## src/rtl/core_pkg.sv

```systemverilog
// core_pkg
//   Shared constants for the RV32I pipeline. The hazard unit, the ID-stage
//   decoder and the EX operand muxes all use these encodings.
//   HZ_*  : 2-bit hazard operation type carried with each instruction.
//   FWD_* : 2-bit operand source select driven into the EX operand muxes.
package core_pkg;

   localparam logic [1:0] HZ_NONE  = 2'b00;
   localparam logic [1:0] HZ_ALU   = 2'b01;
   localparam logic [1:0] HZ_LOAD  = 2'b10;
   localparam logic [1:0] HZ_STORE = 2'b11;

   localparam logic [1:0] FWD_RF      = 2'b00;
   localparam logic [1:0] FWD_EXE     = 2'b01;
   localparam logic [1:0] FWD_MEM_ALU = 2'b10;
   localparam logic [1:0] FWD_MEM_LD  = 2'b11;

   // Only ALU ops and loads write the register file, so only they act as producers.
   function automatic logic hz_is_writer(input logic [1:0] optype);
      return (optype == HZ_ALU) || (optype == HZ_LOAD);
   endfunction

endpackage

```

## src/rtl/hazard_detect_unit_tracker.sv

```systemverilog
// hazard_stage_tracker
//   Holds the hazard-relevant fields of the instructions in EXE and MEM.
//   Every clock, MEM takes over EXE, and EXE takes the ID fields or a
//   bubble (all fields zero) when bubble=1. rst clears both stages
//   asynchronously.
//   Ports:
//     clk, rst             clock, async active-high reset
//     bubble               insert a bubble into EXE instead of the ID fields
//     optype_id/rd_id/rs2_id   fields of the instruction leaving ID
//     optype_e/rd_e/rs2_e      current EXE occupant
//     optype_m/rd_m            current MEM occupant
module hazard_stage_tracker
   import core_pkg::*;
#(
   parameter int REG_AW = 5
) (
   input  logic              clk,
   input  logic              rst,
   input  logic              bubble,
   input  logic [1:0]        optype_id,
   input  logic [REG_AW-1:0] rd_id,
   input  logic [REG_AW-1:0] rs2_id,
   output logic [1:0]        optype_e,
   output logic [REG_AW-1:0] rd_e,
   output logic [REG_AW-1:0] rs2_e,
   output logic [1:0]        optype_m,
   output logic [REG_AW-1:0] rd_m
);

   logic [1:0]        optype_e_q, optype_e_d;
   logic [REG_AW-1:0] rd_e_q, rd_e_d;
   logic [REG_AW-1:0] rs2_e_q, rs2_e_d;
   logic [1:0]        optype_m_q, optype_m_d;
   logic [REG_AW-1:0] rd_m_q, rd_m_d;

   // Next-state: shift EXE into MEM, load EXE from ID or with a bubble.
   always_comb begin
      optype_m_d = optype_e_q;
      rd_m_d     = rd_e_q;
      optype_e_d = HZ_NONE;
      rd_e_d     = '0;
      rs2_e_d    = '0;
      if (bubble) begin
         optype_e_d = HZ_NONE;
         rd_e_d     = '0;
         rs2_e_d    = '0;
      end else begin
         optype_e_d = optype_id;
         rd_e_d     = rd_id;
         rs2_e_d    = rs2_id;
      end
   end

   // Stage registers; reset state is a bubble in both stages.
   always_ff @(posedge clk or posedge rst) begin
      if (rst) begin
         optype_e_q <= HZ_NONE;
         rd_e_q     <= '0;
         rs2_e_q    <= '0;
         optype_m_q <= HZ_NONE;
         rd_m_q     <= '0;
      end else begin
         optype_e_q <= optype_e_d;
         rd_e_q     <= rd_e_d;
         rs2_e_q    <= rs2_e_d;
         optype_m_q <= optype_m_d;
         rd_m_q     <= rd_m_d;
      end
   end

   assign optype_e = optype_e_q;
   assign rd_e     = rd_e_q;
   assign rs2_e    = rs2_e_q;
   assign optype_m = optype_m_q;
   assign rd_m     = rd_m_q;

endmodule

```

## src/rtl/hazard_detect_unit.sv

```systemverilog
// hazard_detect_unit
//   Pipeline hazard unit for the 5-stage RV32I core. Tracks the EXE/MEM
//   occupants and produces load-use stalls, branch flushes and operand
//   forwarding selects. Register file writes in the first half-cycle, so
//   there is no WB forwarding path.
//   Parameters: REG_AW register-address width; FWD_EN 1 forwards from
//   EXE/MEM, 0 stalls on every RAW until the producer leaves MEM.
//   Inputs : clk, rst, Branch_ID, rs1use_ID, rs2use_ID, hazard_optype_ID,
//            rs1_ID, rs2_ID, rd_ID
//   Outputs: PC_EN_IF, reg_FD_EN, reg_FD_flush, reg_DE_flush,
//            forward_ctrl_A, forward_ctrl_B, forward_ctrl_ls
//   All outputs are combinational from tracked state and ID inputs.
module hazard_detect_unit
   import core_pkg::*;
#(
   parameter int REG_AW = 5,
   parameter bit FWD_EN = 1'b1
) (
   input  logic              clk,
   input  logic              rst,
   input  logic              Branch_ID,
   input  logic              rs1use_ID,
   input  logic              rs2use_ID,
   input  logic [1:0]        hazard_optype_ID,
   input  logic [REG_AW-1:0] rs1_ID,
   input  logic [REG_AW-1:0] rs2_ID,
   input  logic [REG_AW-1:0] rd_ID,
   output logic              PC_EN_IF,
   output logic              reg_FD_EN,
   output logic              reg_FD_flush,
   output logic              reg_DE_flush,
   output logic [1:0]        forward_ctrl_A,
   output logic [1:0]        forward_ctrl_B,
   output logic              forward_ctrl_ls
);

   logic [1:0]        optype_e, optype_m;
   logic [REG_AW-1:0] rd_e, rs2_e, rd_m;
   logic              stall;
   logic              m1_e, m2_e, m1_m, m2_m;

   // A source matches a stage only when it is used, is not x0, and the
   // occupant actually writes that register.
   function automatic logic src_match(input logic use_s, input logic [REG_AW-1:0] rs,
                                      input logic [REG_AW-1:0] rd, input logic [1:0] optype);
      return use_s && (rs != '0) && (rs == rd) && hz_is_writer(optype);
   endfunction

   // EXE result beats MEM result since it is the younger producer.
   function automatic logic [1:0] fwd_sel(input logic me, input logic mm,
                                          input logic [1:0] op_e, input logic [1:0] op_m);
      if (me && (op_e == HZ_ALU)) begin
         return FWD_EXE;
      end else if (mm && (op_m == HZ_ALU)) begin
         return FWD_MEM_ALU;
      end else if (mm && (op_m == HZ_LOAD)) begin
         return FWD_MEM_LD;
      end else begin
         return FWD_RF;
      end
   endfunction

   hazard_stage_tracker #(.REG_AW(REG_AW)) u_tracker (
      .clk       (clk),
      .rst       (rst),
      .bubble    (stall),
      .optype_id (hazard_optype_ID),
      .rd_id     (rd_ID),
      .rs2_id    (rs2_ID),
      .optype_e  (optype_e),
      .rd_e      (rd_e),
      .rs2_e     (rs2_e),
      .optype_m  (optype_m),
      .rd_m      (rd_m)
   );

   assign m1_e = src_match(rs1use_ID, rs1_ID, rd_e, optype_e);
   assign m2_e = src_match(rs2use_ID, rs2_ID, rd_e, optype_e);
   assign m1_m = src_match(rs1use_ID, rs1_ID, rd_m, optype_m);
   assign m2_m = src_match(rs2use_ID, rs2_ID, rd_m, optype_m);

   // Stall, flush and forwarding decisions.
   always_comb begin
      stall           = 1'b0;
      forward_ctrl_A  = FWD_RF;
      forward_ctrl_B  = FWD_RF;
      forward_ctrl_ls = 1'b0;
      if (FWD_EN) begin
         // A store whose only dependency on the load is its data operand
         // can go ahead; the data is picked up via forward_ctrl_ls next cycle.
         stall = (m1_e || m2_e) && (optype_e == HZ_LOAD) &&
                 !((hazard_optype_ID == HZ_STORE) && m2_e && !m1_e);
         forward_ctrl_A  = fwd_sel(m1_e, m1_m, optype_e, optype_m);
         forward_ctrl_B  = fwd_sel(m2_e, m2_m, optype_e, optype_m);
         forward_ctrl_ls = (optype_e == HZ_STORE) && (optype_m == HZ_LOAD) &&
                           (rd_m != '0) && (rs2_e == rd_m);
      end else begin
         stall = m1_e || m2_e || m1_m || m2_m;
      end
      PC_EN_IF     = !stall;
      reg_FD_EN    = !stall;
      reg_DE_flush = stall;
      // Stall wins over a branch: its operands are stale and it is re-evaluated.
      reg_FD_flush = Branch_ID && !stall;
   end

endmodule

```

## config.mk

```make
export PLATFORM = ihp-sg13g2
export DESIGN_NAME = hazard_detect_unit
export DESIGN_NICKNAME = d
export VERILOG_FILES = /design/src/rtl/core_pkg.sv /design/src/rtl/hazard_detect_unit_tracker.sv /design/src/rtl/hazard_detect_unit.sv
export SDC_FILE = /design/constraint.sdc
export NUM_CORES = 1
export LEC_CHECK = 0
export ABC_CLOCK_PERIOD_IN_PS = 2000
export BUFFER_PORTS_ARGS = -buffer_cell sg13g2_buf_2
export CORE_AREA = 24 24 87 90
export CTS_BUF_LIST = sg13g2_buf_8
export CTS_CLUSTER_DIAMETER = 150
export CTS_CLUSTER_SIZE = 8
export DETAILED_ROUTE_END_ITERATION = 8
export DIE_AREA = 0 0 111 114
export PLACE_DENSITY = 0.8
export SYNTH_ARGS = -nofsm -noshare
export SYNTH_HDL_FRONTEND = slang
export SYNTH_SLANG_ARGS = --single-unit
```

## constraint.sdc

```tcl
create_clock -name clk -period 2 [get_ports clk]
set_input_delay 0.5 -clock clk [delete_from_list [all_inputs] [get_ports clk]]
set_output_delay 0.5 -clock clk [all_outputs]
set_load 0.01 [all_outputs]
```

======== Word level (Yosys, flattened, before mapping) ========
Index checks and enable logic that the tools add are counted.
word-level totals
  bits in registers ....................... 19
  bits of input ports ..................... 22
cells by class
  eq/ne operators ......................... 11
  multiplexer cells ....................... 9
  reduce and logical (&&, ||, !) cells .... 33
operators with widths
  operator                                        count
  == test 5 bit                                   5
  logical AND 1 bit                               24
  nonzero test 5 bit                              3
  two-way mux 2 bit                               7
  two-way mux 5 bit                               2
  == test 2 bit (second input constant)           4
  == test 2 x 1 -> 1 bit (second input constant)  2
  zero test 1 bit                                 3
  logical OR 1 bit                                3

======== Logic depth before layout (Yosys ltp) ========
Gate-level depths: netlist of run 1.
  word-level depth ........................ 10
  depth in mapped cells ................... 7
  mapped depth without buffers ............ 4

======== Hierarchy ========
A second synthesis of run 1 with hierarchy kept.
second synthesis, totals
  cell total of the unflattened synthesis .. 104
  area total of the unflattened synthesis .. 1948.7 um^2
by module, submodules not included
  module                times used  cells each  area each (um^2)
  hazard_stage_tracker  1           33          1126.7
  hazard_detect_unit    1           71          821.9

======== Least setup slack after synthesis of run 1 ========
Ideal clock, no wire load.
  kind .................................... input port to output port
  start point ............................. input port rs1_ID[0]
  end point ............................... output port reg_FD_EN
  data arrival time ....................... 1.257 ns
  setup slack ............................. 0.243 ns
  stages .................................. 7
  path buffers ............................ 3
  cells stage by stage .................... or2_1 > a221oi_1 > and4_1 > buf_8 > buf_16 > nor2_2 > buf_1
on the way
  cells in the longest elaborated chain, start to end .. 9
  elaborated cells on any way between the ends .. 12
  classes of those cells .................. eq/ne (1); reduce/logical (11)
ends and longest elaborated chain
  what                                 line                      RTL
  start: declaration                   hazard_detect_unit.sv:25  input logic [REG_AW-1:0] rs1_ID,
  nonzero test 5 bit                   hazard_detect_unit.sv:46  return use_s && (rs != '0) && (rs == rd) && hz_is_writer(optype);
  logical AND 1 bit                    hazard_detect_unit.sv:46
  logical AND 1 bit (*) (2 in series)  hazard_detect_unit.sv:46
  zero test 1 bit                      hazard_detect_unit.sv:92  !((hazard_optype_ID == HZ_STORE) && m2_e && !m1_e);
  logical AND 1 bit                    hazard_detect_unit.sv:92
  zero test 1 bit                      hazard_detect_unit.sv:92
  logical AND 1 bit (*)                hazard_detect_unit.sv:91  stall = (m1_e || m2_e) && (optype_e == HZ_LOAD) &&
  zero test 1 bit (*)                  --
  end: declaration                     hazard_detect_unit.sv:29  output logic reg_FD_EN,
Every way passes the cells marked *; elsewhere a longest branch is shown, timed or not.

======== Worst setup path after layout of run 1 ========
  start point ............................. input port rs1_ID[0]
  end point ............................... output port reg_DE_flush
on the way
  cells in the longest elaborated chain, start to end .. 8
  elaborated cells on any way between the ends .. 11
  classes of those cells .................. eq/ne (1); reduce/logical (10)
ends and longest elaborated chain
  what                                 line                      RTL
  nonzero test 5 bit                   hazard_detect_unit.sv:46
  logical AND 1 bit                    hazard_detect_unit.sv:46
  logical AND 1 bit (*) (2 in series)  hazard_detect_unit.sv:46
  zero test 1 bit                      hazard_detect_unit.sv:92
  logical AND 1 bit                    hazard_detect_unit.sv:92
  zero test 1 bit                      hazard_detect_unit.sv:92
  logical AND 1 bit (*)                hazard_detect_unit.sv:91
  end: declaration                     hazard_detect_unit.sv:31  output logic reg_DE_flush,
Marks and branches as above.

==> results.sh, run 1 <==
export IMPL_outcome="complete, no violations"
export IMPL_peakVddDrop_mv=2.47
export IMPL_drtIter0Drc=86
export IMPL_min_path_cells=0
export IMPL_cts_buffers=5
export IMPL_cts_buffer_depth=2
export IMPL_drt_pass1_iter_count=4
export IMPL_nNetsFinal=174
export IMPL_min_to="u_tracker.optype_m[1]$_DFF_PP0_"
export IMPL_drive_gt1_share_pct=31.1
export IMPL_ant_nets=0
export IMPL_die_w_um=111
export IMPL_finish_instance_area_um2=2390
export IMPL_cts_setup_buffers=0
export IMPL_place_hpwl_um=3170
export IMPL_max_slew_margin_pct=89.9
export IMPL_rows=16
export IMPL_cts_tree="done"
export IMPL_clock_latency_ns=0.14
export IMPL_avgRoutedWirePerCell_um=25.8
export IMPL_htree_num_levels=2
export IMPL_synth_compound_area_share_pct=2.93
export IMPL_r2r_cells=6
export IMPL_n_antenna_cell=0
export IMPL_route_final_wire_length_um=3900
export IMPL_gp_congestion=0.511
export IMPL_synthSimpleGateAreaFrac_pct=25.7
export IMPL_clk_pin_slew_ns=0.03
export IMPL_timing_fmax_mhz=537
export IMPL_antenna_found_initial=0
export IMPL_clock_skew_ns=0.00159
export IMPL_grt_first_pass_wirelength_um=6080
export IMPL_yosys_area_top_type="dfrbpq_1"
export IMPL_area_delta_synth_final_pct=16.6
export IMPL_synthCells=113
export IMPL_reg2reg_from="u_tracker.rd_e[0]$_DFF_PP0_"
export IMPL_hp_class="reg2reg"
export IMPL_synth_comb_area_leader="simple AND/OR/NAND/NOR gates"
export IMPL_leakagePower_nw=101
export IMPL_path_max_fanout=5
export IMPL_synthMuxAreaShare_pct=0
export IMPL_regToRegSetupSlack_ns=0.59
export IMPL_synth_xor_area_share_pct=17.0
export IMPL_yosysSeqAreaShare_pct=45.5
export IMPL_vias=880
export IMPL_yosysWarnings=1
export IMPL_ys_ff_latch=19
export IMPL_core_area_um2=3800
export IMPL_die_h_um=114
export IMPL_path_class="in2out"
export IMPL_ys_types=24
export IMPL_ctsResizeCount=0
export IMPL_finalHoldWorstSlack_ns=0.224
export IMPL_root_buffer="buf_8"
export IMPL_setup_tns_ns=0
export IMPL_max_slew_worst_pin_slew_ns=0.253
export IMPL_final_common_cell="buf_2"
export IMPL_syn_cell_area_um2=2050
export IMPL_initial_core_util_pct=53.8
export IMPL_r2r_end="u_tracker.optype_e[1]$_DFF_PP0_"
export IMPL_cp_end_kind="primary output"
export IMPL_hold_viol_final=0
export IMPL_drc=0
export IMPL_grt_overflow=0
export IMPL_first_global_vias=873
export IMPL_slowest_stage="and4_1"
export IMPL_grt_start_max_net_pins=9
export IMPL_ioPinCount=31
export IMPL_arrival_ns=1.36
export IMPL_synth_area_leaders="dfrbpq_1 (45%), xnor2_1 (9.9%), nor3_2 (7.2%)"
export IMPL_viasPerCell=5.83
export IMPL_cts_hold_buf=0
export IMPL_rsz0062_at_grt="no"
export IMPL_dp_cells=145
export IMPL_instances_no_fill=151
export IMPL_dieArea_um2=12700
export IMPL_crit_required_ns=1.50
export IMPL_final_cell_mix="buf_2 (30), dfrbpq_1 (19), inv_1 (16)"
export IMPL_hp_start="u_tracker.optype_e[1]$_DFF_PP0_"
export IMPL_slew_violations=0
export IMPL_setup_viol=0
export IMPL_port_buffers=30
export IMPL_crit_chain="buf_2, or2_1, a221oi_1, and4_1, or2_1, buf_2"
export IMPL_postPlaceCellArea_um2=2260
export IMPL_p_per_area_nw_per_um2=377
export IMPL_grt_usage_pct=4.52
export IMPL_max_stage_delay_ns=0.28
export IMPL_syn_nets=135
export IMPL_tap_cells=0
export IMPL_cts_sinks=19
export IMPL_finalCritPeriodShare_pct=93.2
export IMPL_drv_fanout=0
export IMPL_cp_start_kind="input pin"
export IMPL_drv_cap=0
export IMPL_synth_avg_cell_area_um2=18.1
export IMPL_post_route_min_period_ns=1.86
export IMPL_yosysTopAreaCellShare_pct=45.5
-- worst max-delay path by stage --
| stage | slack, ns | cells past startpoint | end | startpoint |
|---|---|---|---|---|
| after floorplan | 0.24 | 7 | reg_FD_EN | rs1_ID[0] |
| after detailed placement | 0.15 | 6 | reg_DE_flush | rs1_ID[0] |
| after CTS | 0.14 | 6 | reg_DE_flush | rs1_ID[0] |
| after global placement | 0.16 | 6 | reg_DE_flush | rs1_ID[0] |
| final | 0.14 | 6 | reg_DE_flush | rs1_ID[0] |
| after global routing | 0.05 | 6 | reg_DE_flush | rs1_ID[0] |
-- cell type report --
type / count / area [µm²]
clock buffers: 5 / 118
clock inverters: 1 / 5.44
fillers: 207 / 1420
inverters: 15 / 81.6
multi-input cells: 75 / 934
flip-flops and latches: 19 / 931
repair buffers: 36 / 316
-- cells by family after synthesis --
kind of cell,after synthesis
DFF,19
AOI/OAI and AO/OA,6
xor gates and xnor gates,24
and+or+nand+nor,45
buffers and inverters,19
-- sequential cells by signal (all words and copies together), names as in the netlist --
register	count
u_tracker.rd_m	5
u_tracker.optype_e	2
u_tracker.rs2_e	5
u_tracker.optype_m	2
u_tracker.rd_e	5
-- cells in the mapped netlist --
cell type,instances
nand2b_1,2
a21oi_1,1
buf_1,1
or4_1,3
nor2b_1,3
and4_1,2
nor2_1,3
nand3_1,1
dfrbpq_1,19
nor3_1,7
xor2_1,10
inv_1,15
nor2_2,1
buf_16,1
nor4_1,2
nor3_2,9
a221oi_1,1
nor4_2,2
nand2_1,4
o21ai_1,4
nand4_1,4
buf_8,2
xnor2_1,14
or2_1,2
-- critical path, delay by kind of cell --
kind            cells  cell delay [ns]
compound gates      1             0.20
buf+inv             2             0.16
simple gates        3             0.49
-- through the flow --
| stage | util [%] | worst slack (ns) | total power [mW] |
|---|---|---|---|
| finish | 62.7 | 0.136 | 0.900 |
| global route | 62.7 | 0.0461 | 0.928 |
| CTS | 62.7 | 0.142 | 0.904 |
| detailed placement | 59.5 | 0.148 | 0.617 |
| global placement | 59.5 | 0.160 | 0.613 |
| floorplan | - | 0.243 | 0.584 |
-- layer usage --
layer   global-route usage, %  vias to the layer above  routed length [µm]
Metal2                   13.2                      392                2220
Metal3                   5.94                       20                1580
Metal4                      0                        0                  99
Metal5                      0                        -                   0
Metal1                      -                      468                   -
-- report_power, final --
group / total [mW] / internal, mW / switching (mW)
sequential: 0.535 / 0.522 / 0.0121
clock: 0.285 / 0.185 / 0.0996
combinational: 0.0809 / 0.0411 / 0.0397
Power figures use the tool's default switching activity.
==> run 2, diff against run 1 <==
--- a/config.mk
+++ b/config.mk
@@ -7,13 +7,13 @@
 export LEC_CHECK = 0
 export ABC_CLOCK_PERIOD_IN_PS = 2000
 export BUFFER_PORTS_ARGS = -buffer_cell sg13g2_buf_2
-export CORE_AREA = 24 24 87 90
+export CORE_MARGIN = 24
+export CORE_UTILIZATION = 50
 export CTS_BUF_LIST = sg13g2_buf_8
 export CTS_CLUSTER_DIAMETER = 150
 export CTS_CLUSTER_SIZE = 8
 export DETAILED_ROUTE_END_ITERATION = 8
-export DIE_AREA = 0 0 111 114
-export PLACE_DENSITY = 0.8
+export PLACE_DENSITY = 0.77
 export SYNTH_ARGS = -nofsm -noshare
 export SYNTH_HDL_FRONTEND = slang
 export SYNTH_SLANG_ARGS = --single-unit
==> run 2 against run 1 <==
Compared with the run above: combinational power is 0.6% higher; cell count unchanged; highest routed layer unchanged; wire length grew 1.4%; first-iteration DRC count shrank 34%; critical path type unchanged; maximum frequency shrank 2.4%.
==> results.sh, run 2 (same netlist as run 1, synthesis figures left out) <==
export IMPL_drtIter0Drc=57
export IMPL_tap_cells=0
export IMPL_viasPerCell=5.84
export IMPL_hp_start="u_tracker.optype_e[1]$_DFF_PP0_"
export IMPL_utilization_pct=61.8
export IMPL_swShare_pct=16.4
export IMPL_setup_viol=0
export IMPL_dp_cells=145
export IMPL_core_area_um2=3860
export IMPL_sequentialPowerShare_pct=59.7
export IMPL_rsz0062_at_grt="no"
export IMPL_clock_latency_ns=0.14
export IMPL_path_class="in2out"
export IMPL_clock_power_share_pct=31.2
export IMPL_hold_viol_final=0
export IMPL_fillers=202
export IMPL_cts_setup_buffers=0
export IMPL_avgRoutedWirePerCell_um=26.2
export IMPL_n_antenna_cell=0
export IMPL_dieArea_um2=12500
export IMPL_r2r_end="u_tracker.rs2_e[4]$_DFF_PP0_"
export IMPL_final_cell_mix="buf_2 (30), dfrbpq_1 (19), inv_1 (16)"
export IMPL_ant_nets=0
export IMPL_intPower_mw=0.749
export IMPL_cts_tree="done"
export IMPL_max_slew_margin_pct=87.0
export IMPL_finalCritPeriodShare_pct=95.4
export IMPL_rows=16
export IMPL_grt_usage_pct=4.70
export IMPL_ioPinCount=31
export IMPL_clk_pin_slew_ns=0.02
export IMPL_htree_num_levels=2
export IMPL_drt_pass1_iter_count=4
export IMPL_final_common_cell="buf_2"
export IMPL_timing_fmax_mhz=524
export IMPL_path_max_fanout=7
export IMPL_postPlaceCellArea_um2=2260
export IMPL_clock_skew_ns=0.000920
export IMPL_nNetsFinal=174
export IMPL_arrival_ns=1.41
export IMPL_vias=882
export IMPL_die_h_um=112
export IMPL_drv_fanout=0
export IMPL_ctsResizeCount=0
export IMPL_post_route_min_period_ns=1.91
export IMPL_leakagePower_nw=107
export IMPL_power_switching_mw=0.147
export IMPL_min_to="u_tracker.optype_m[1]$_DFF_PP0_"
export IMPL_drive_gt1_share_pct=31.1
export IMPL_cp_start_kind="input pin"
export IMPL_finish_instance_area_um2=2390
export IMPL_antenna_found_initial=0
export IMPL_p_total_mw=0.896
export IMPL_wl_metal3_um=1640
export IMPL_max_slew_worst_pin_slew_ns=0.327
export IMPL_port_buffers=30
export IMPL_grt_overflow=0
export IMPL_drv_cap=0
export IMPL_crit_required_ns=1.50
export IMPL_grt_first_pass_wirelength_um=6110
export IMPL_peakVddDrop_mv=3.12
export IMPL_hp_class="reg2reg"
export IMPL_cts_hold_buf=0
export IMPL_cts_buffer_depth=2
export IMPL_route_final_wire_length_um=3950
export IMPL_slew_violations=0
export IMPL_p_comb_share_pct=9.1
export IMPL_cts_buffers=5
export IMPL_min_path_cells=0
export IMPL_instances_no_fill=151
export IMPL_drc=0
export IMPL_area_delta_synth_final_pct=16.6
export IMPL_grt_start_max_net_pins=9
export IMPL_r2r_cells=6
export IMPL_gp_congestion=0.515
export IMPL_first_global_vias=916
export IMPL_wl_metal2_um=2190
export IMPL_regToRegSetupSlack_ns=0.58
export IMPL_metal4_length_um=124
export IMPL_cp_end_kind="primary output"
export IMPL_setup_tns_ns=0
export IMPL_outcome="complete, no violations"
export IMPL_root_buffer="buf_8"
export IMPL_reg2reg_from="u_tracker.rd_e[0]$_DFF_PP0_"
export IMPL_p_per_area_nw_per_um2=376
export IMPL_die_w_um=112
export IMPL_cts_sinks=19
export IMPL_initial_core_util_pct=53.0
export IMPL_place_hpwl_um=3280
[run 2: cell counts in the layout (fill, tap and decap cells not counted)]
Identical to the previous run, type by type.
[run 2: final cells by class]
| type | instances | area [µm²] | area share, % |
|---|---|---|---|
| timing repair buffer | 36 | 316 | 13.2 |
| multi-input combinational | 75 | 934 | 39.2 |
| clock buffer | 5 | 118 | 4.94 |
| inverter | 15 | 81.6 | 3.42 |
| sequential | 19 | 931 | 39.0 |
| clock inverter | 1 | 5.44 | 0.228 |
[run 2: worst max-delay path: stages]
cell and delay, ns:
buf_2 0.08, or2_1 0.11, a221oi_1 0.20, and4_1 0.31, or2_1 0.11, buf_2 0.08
[run 2: how the worst max path moves through the flow]
stage	start	endpoint	slack, ns	depth (start not counted)
global route	rs1_ID[0]	reg_DE_flush	0.001	6
global placement	rs1_ID[0]	reg_DE_flush	0.11	6
finish	rs1_ID[0]	reg_DE_flush	0.09	6
detailed placement	rs1_ID[0]	reg_DE_flush	0.09	6
floorplan	rs1_ID[0]	reg_FD_EN	0.24	7
CTS	rs1_ID[0]	reg_DE_flush	0.08	6
[run 2: per-layer routing]
| metal | track usage [%] | share of wire [%] | vias to the layer above |
|---|---|---|---|
| Metal2 | 13.1 | 55 | 378 |
| Metal3 | 6.49 | 41 | 30 |
| Metal5 | 0 | 0 | - |
| Metal4 | 0 | 3.1 | 0 |
| Metal1 | - | - | 474 |
[run 2: power groups by stage]
stage	Clock (mW)	Sequential, mW	Combinational (mW)
3_3_place_gp	0	0.538	0.0763
5_1_grt	0.301	0.536	0.0898
6_report	0.280	0.535	0.0814
2_1_floorplan	0	0.534	0.0495
4_1_cts	0.285	0.535	0.0811
3_5_place_dp	0	0.538	0.0797
[run 2: stage by stage]
| stage | hold WS, ns | setup slack (ns) |
|---|---|---|
| floorplan | 0.208 | 0.243 |
| global placement | 0.213 | 0.112 |
| detailed placement | 0.217 | 0.0908 |
| CTS | 0.223 | 0.0845 |
| global route | 0.234 | 0.00117 |
| finish | 0.223 | 0.0910 |
==> run 3, diff against run 2 <==
--- a/config.mk
+++ b/config.mk
@@ -13,7 +13,8 @@
 export CTS_CLUSTER_DIAMETER = 150
 export CTS_CLUSTER_SIZE = 8
 export DETAILED_ROUTE_END_ITERATION = 8
-export PLACE_DENSITY = 0.77
+export PLACE_DENSITY = 0.78
 export SYNTH_ARGS = -nofsm -noshare
 export SYNTH_HDL_FRONTEND = slang
+export SYNTH_HIERARCHICAL = 1
 export SYNTH_SLANG_ARGS = --single-unit
==> constraint.sdc (replaced) <==
create_clock -name clk -period 2 [get_ports clk]
set_input_delay 0.4 -clock clk [delete_from_list [all_inputs] [get_ports clk]]
set_output_delay 0.4 -clock clk [all_outputs]
set_load 0.01 [all_outputs]
==> run 3 against run 2 <==
Compared with the run above: via count decreased by 5.9%; flip-flop and latch count did not move; hold slack improved by 0.028 ns; register-to-register slack worse by 0.10 ns; non-clock buffer count decreased by 2; critical path depth unchanged; sequential share of layout area grew 1.1 points.
==> results.sh, run 3 <==
export IMPL_outcome="complete, no violations"
export IMPL_htree_num_levels=2
export IMPL_ys_ff_latch=19
export IMPL_crit_required_ns=1.60
export IMPL_final_common_cell="buf_2"
export IMPL_core_area_um2=3540
export IMPL_n_antenna_cell=0
export IMPL_leakagePower_nw=87.2
export IMPL_utilization_pct=65.6
export IMPL_hold_viol_final=0
export IMPL_clock_latency_ns=0.14
export IMPL_vias=830
export IMPL_slowest_stage="or4_1"
export IMPL_tap_cells=0
export IMPL_peakVddDrop_mv=2.46
export IMPL_yosysSeqAreaShare_pct=47.8
export IMPL_finalCritPeriodShare_pct=82.2
export IMPL_ys_types=22
export IMPL_hp_class="reg2reg"
export IMPL_yosys_area_top_type="dfrbpq_1"
export IMPL_drtIter0Drc=53
export IMPL_syn_nets=126
export IMPL_rows=15
export IMPL_path_max_fanout=4
export IMPL_path_class="in2out"
export IMPL_setup_tns_ns=0
export IMPL_setup_viol=0
export IMPL_place_hpwl_um=3250
export IMPL_grt_start_max_net_pins=9
export IMPL_cp_start_kind="input pin"
export IMPL_final_cell_mix="buf_2 (30), dfrbpq_1 (19), xor2_1 (17)"
export IMPL_p_per_area_nw_per_um2=389
export IMPL_die_h_um=110
export IMPL_path_common_cell="buf_2"
export IMPL_crit_family="simple AND/OR/NAND/NOR gates"
export IMPL_ctsResizeCount=0
export IMPL_cts_sinks=19
export IMPL_grt_usage_pct=4.65
export IMPL_viasPerCell=5.85
export IMPL_grt_overflow=0
export IMPL_synth_common_cells="dfrbpq_1 (19), xor2_1 (17), nor2b_2 (10)"
export IMPL_cts_tree="done"
export IMPL_area_delta_synth_final_pct=19.1
export IMPL_cts_hold_buf=0
export IMPL_yosysTopAreaCellShare_pct=47.8
export IMPL_route_final_wire_length_um=3880
export IMPL_max_stage_delay_ns=0.25
export IMPL_synthCells=104
export IMPL_fillers=190
export IMPL_cts_buffers=5
export IMPL_post_route_min_period_ns=1.64
export IMPL_wl_metal2_um=2220
export IMPL_yosysWarnings=4
export IMPL_synthFlopType="dfrbpq_1"
export IMPL_root_buffer="buf_8"
export IMPL_cts_buffer_depth=2
export IMPL_ioPinCount=31
export IMPL_drc=0
export IMPL_nNetsFinal=165
export IMPL_cp_buffers_inverters=2
export IMPL_synth_avg_cell_area_um2=18.7
export IMPL_timing_fmax_mhz=608
export IMPL_syn_cell_area_um2=1950
export IMPL_crit_chain="buf_2, xnor2_1, nand4_1, or4_1, a21oi_1, buf_2"
export IMPL_metal4_length_um=50
export IMPL_yosysMostFrequentCell="dfrbpq_1"
export IMPL_avgRoutedWirePerCell_um=27.3
export IMPL_antenna_found_initial=0
export IMPL_slew_violations=0
export IMPL_gp_congestion=0.541
export IMPL_ant_nets=0
export IMPL_drv_cap=0
export IMPL_die_w_um=110
export IMPL_initial_core_util_pct=55.1
export IMPL_grt_first_pass_wirelength_um=6090
export IMPL_max_slew_worst_pin_slew_ns=0.223
export IMPL_dieArea_um2=12200
export IMPL_wl_metal3_um=1610
export IMPL_rsz0062_at_grt="no"
export IMPL_drt_pass1_iter_count=4
export IMPL_clock_skew_ns=0.00282
export IMPL_cp_end_kind="primary output"
export IMPL_port_buffers=30
export IMPL_drv_fanout=0
export IMPL_first_global_vias=869
export IMPL_arrival_ns=1.24
export IMPL_drive_gt1_share_pct=31.7
export IMPL_cts_setup_buffers=0
export IMPL_max_slew_margin_pct=91.1
export IMPL_clk_pin_slew_ns=0.02
export IMPL_synth_area_leaders="dfrbpq_1 (48%), xor2_1 (13%), xnor2_1 (6.7%)"
run 3: path summary, 6_finish.rpt:
check,from,endpoint,slack (ns),cells past startpoint
max reg2reg,u_tracker/optype_e[0]$_DFF_PP0_,u_tracker/optype_e[1]$_DFF_PP0_,0.48,7
min reg2reg,u_tracker/rd_e[1]$_DFF_PP0_,u_tracker/rd_m[1]$_DFF_PP0_,0.25,0
min,u_tracker/rd_e[1]$_DFF_PP0_,u_tracker/rd_m[1]$_DFF_PP0_,0.25,0
min in group asynchronous,rst,u_tracker/rd_m[4]$_DFF_PP0_,0.62,2
max,rs2_ID[1],reg_DE_flush,0.36,6
max in group asynchronous,rst,u_tracker/rs2_e[2]$_DFF_PP0_,1.09,3
run 3: area by class of cell:
cell class              count  area [µm²]  area share, %
clock buffers               5         118           5.08
clock inverters             1        5.44          0.235
inverters                   4        21.8          0.938
multi-input cells          79         943           40.7
flip-flops and latches     19         931           40.1
repair buffers             34         301           13.0
run 3: cell families (layout without fill, tap and decap cells):
family	count (synthesis)	after routing	share of synthesized area (%)
compound gates	8	8	4.19
xor+xnor	26	26	19.4
buf+inv	6	44	3.82
simple gates	45	45	24.9
flops	19	19	47.8
run 3: metal layers:
metal | global-route usage [%] | up-vias | share of wire (%)
Metal1 | - | 446 | -
Metal2 | 12.6 | 370 | 57
Metal3 | 6.71 | 14 | 42
Metal4 | 0 | 0 | 1.3
Metal5 | 0 | - | 0
run 3: metrics by stage:
stage / hold slack [ns] / total power [mW] / instance area (µm²) / cells / worst slack (ns)
finish: 0.250 / 0.903 / 2320 / 142 / 0.355
CTS: 0.252 / 0.903 / 2320 / 142 / 0.354
global placement: 0.243 / 0.616 / 2200 / 136 / 0.347
detailed placement: 0.248 / 0.620 / 2200 / 136 / 0.288
floorplan: 0.220 / 0.586 / 1950 / 104 / 0.482
global route: 0.264 / 0.930 / 2320 / 142 / 0.277
run 3: power breakdown:
group	switching (mW)	total (mW)	internal, mW
Combinational	0.0374	0.0821	0.0447
Clock	0.100	0.285	0.185
Sequential	0.0137	0.535	0.522
Total	0.151	0.903	0.752
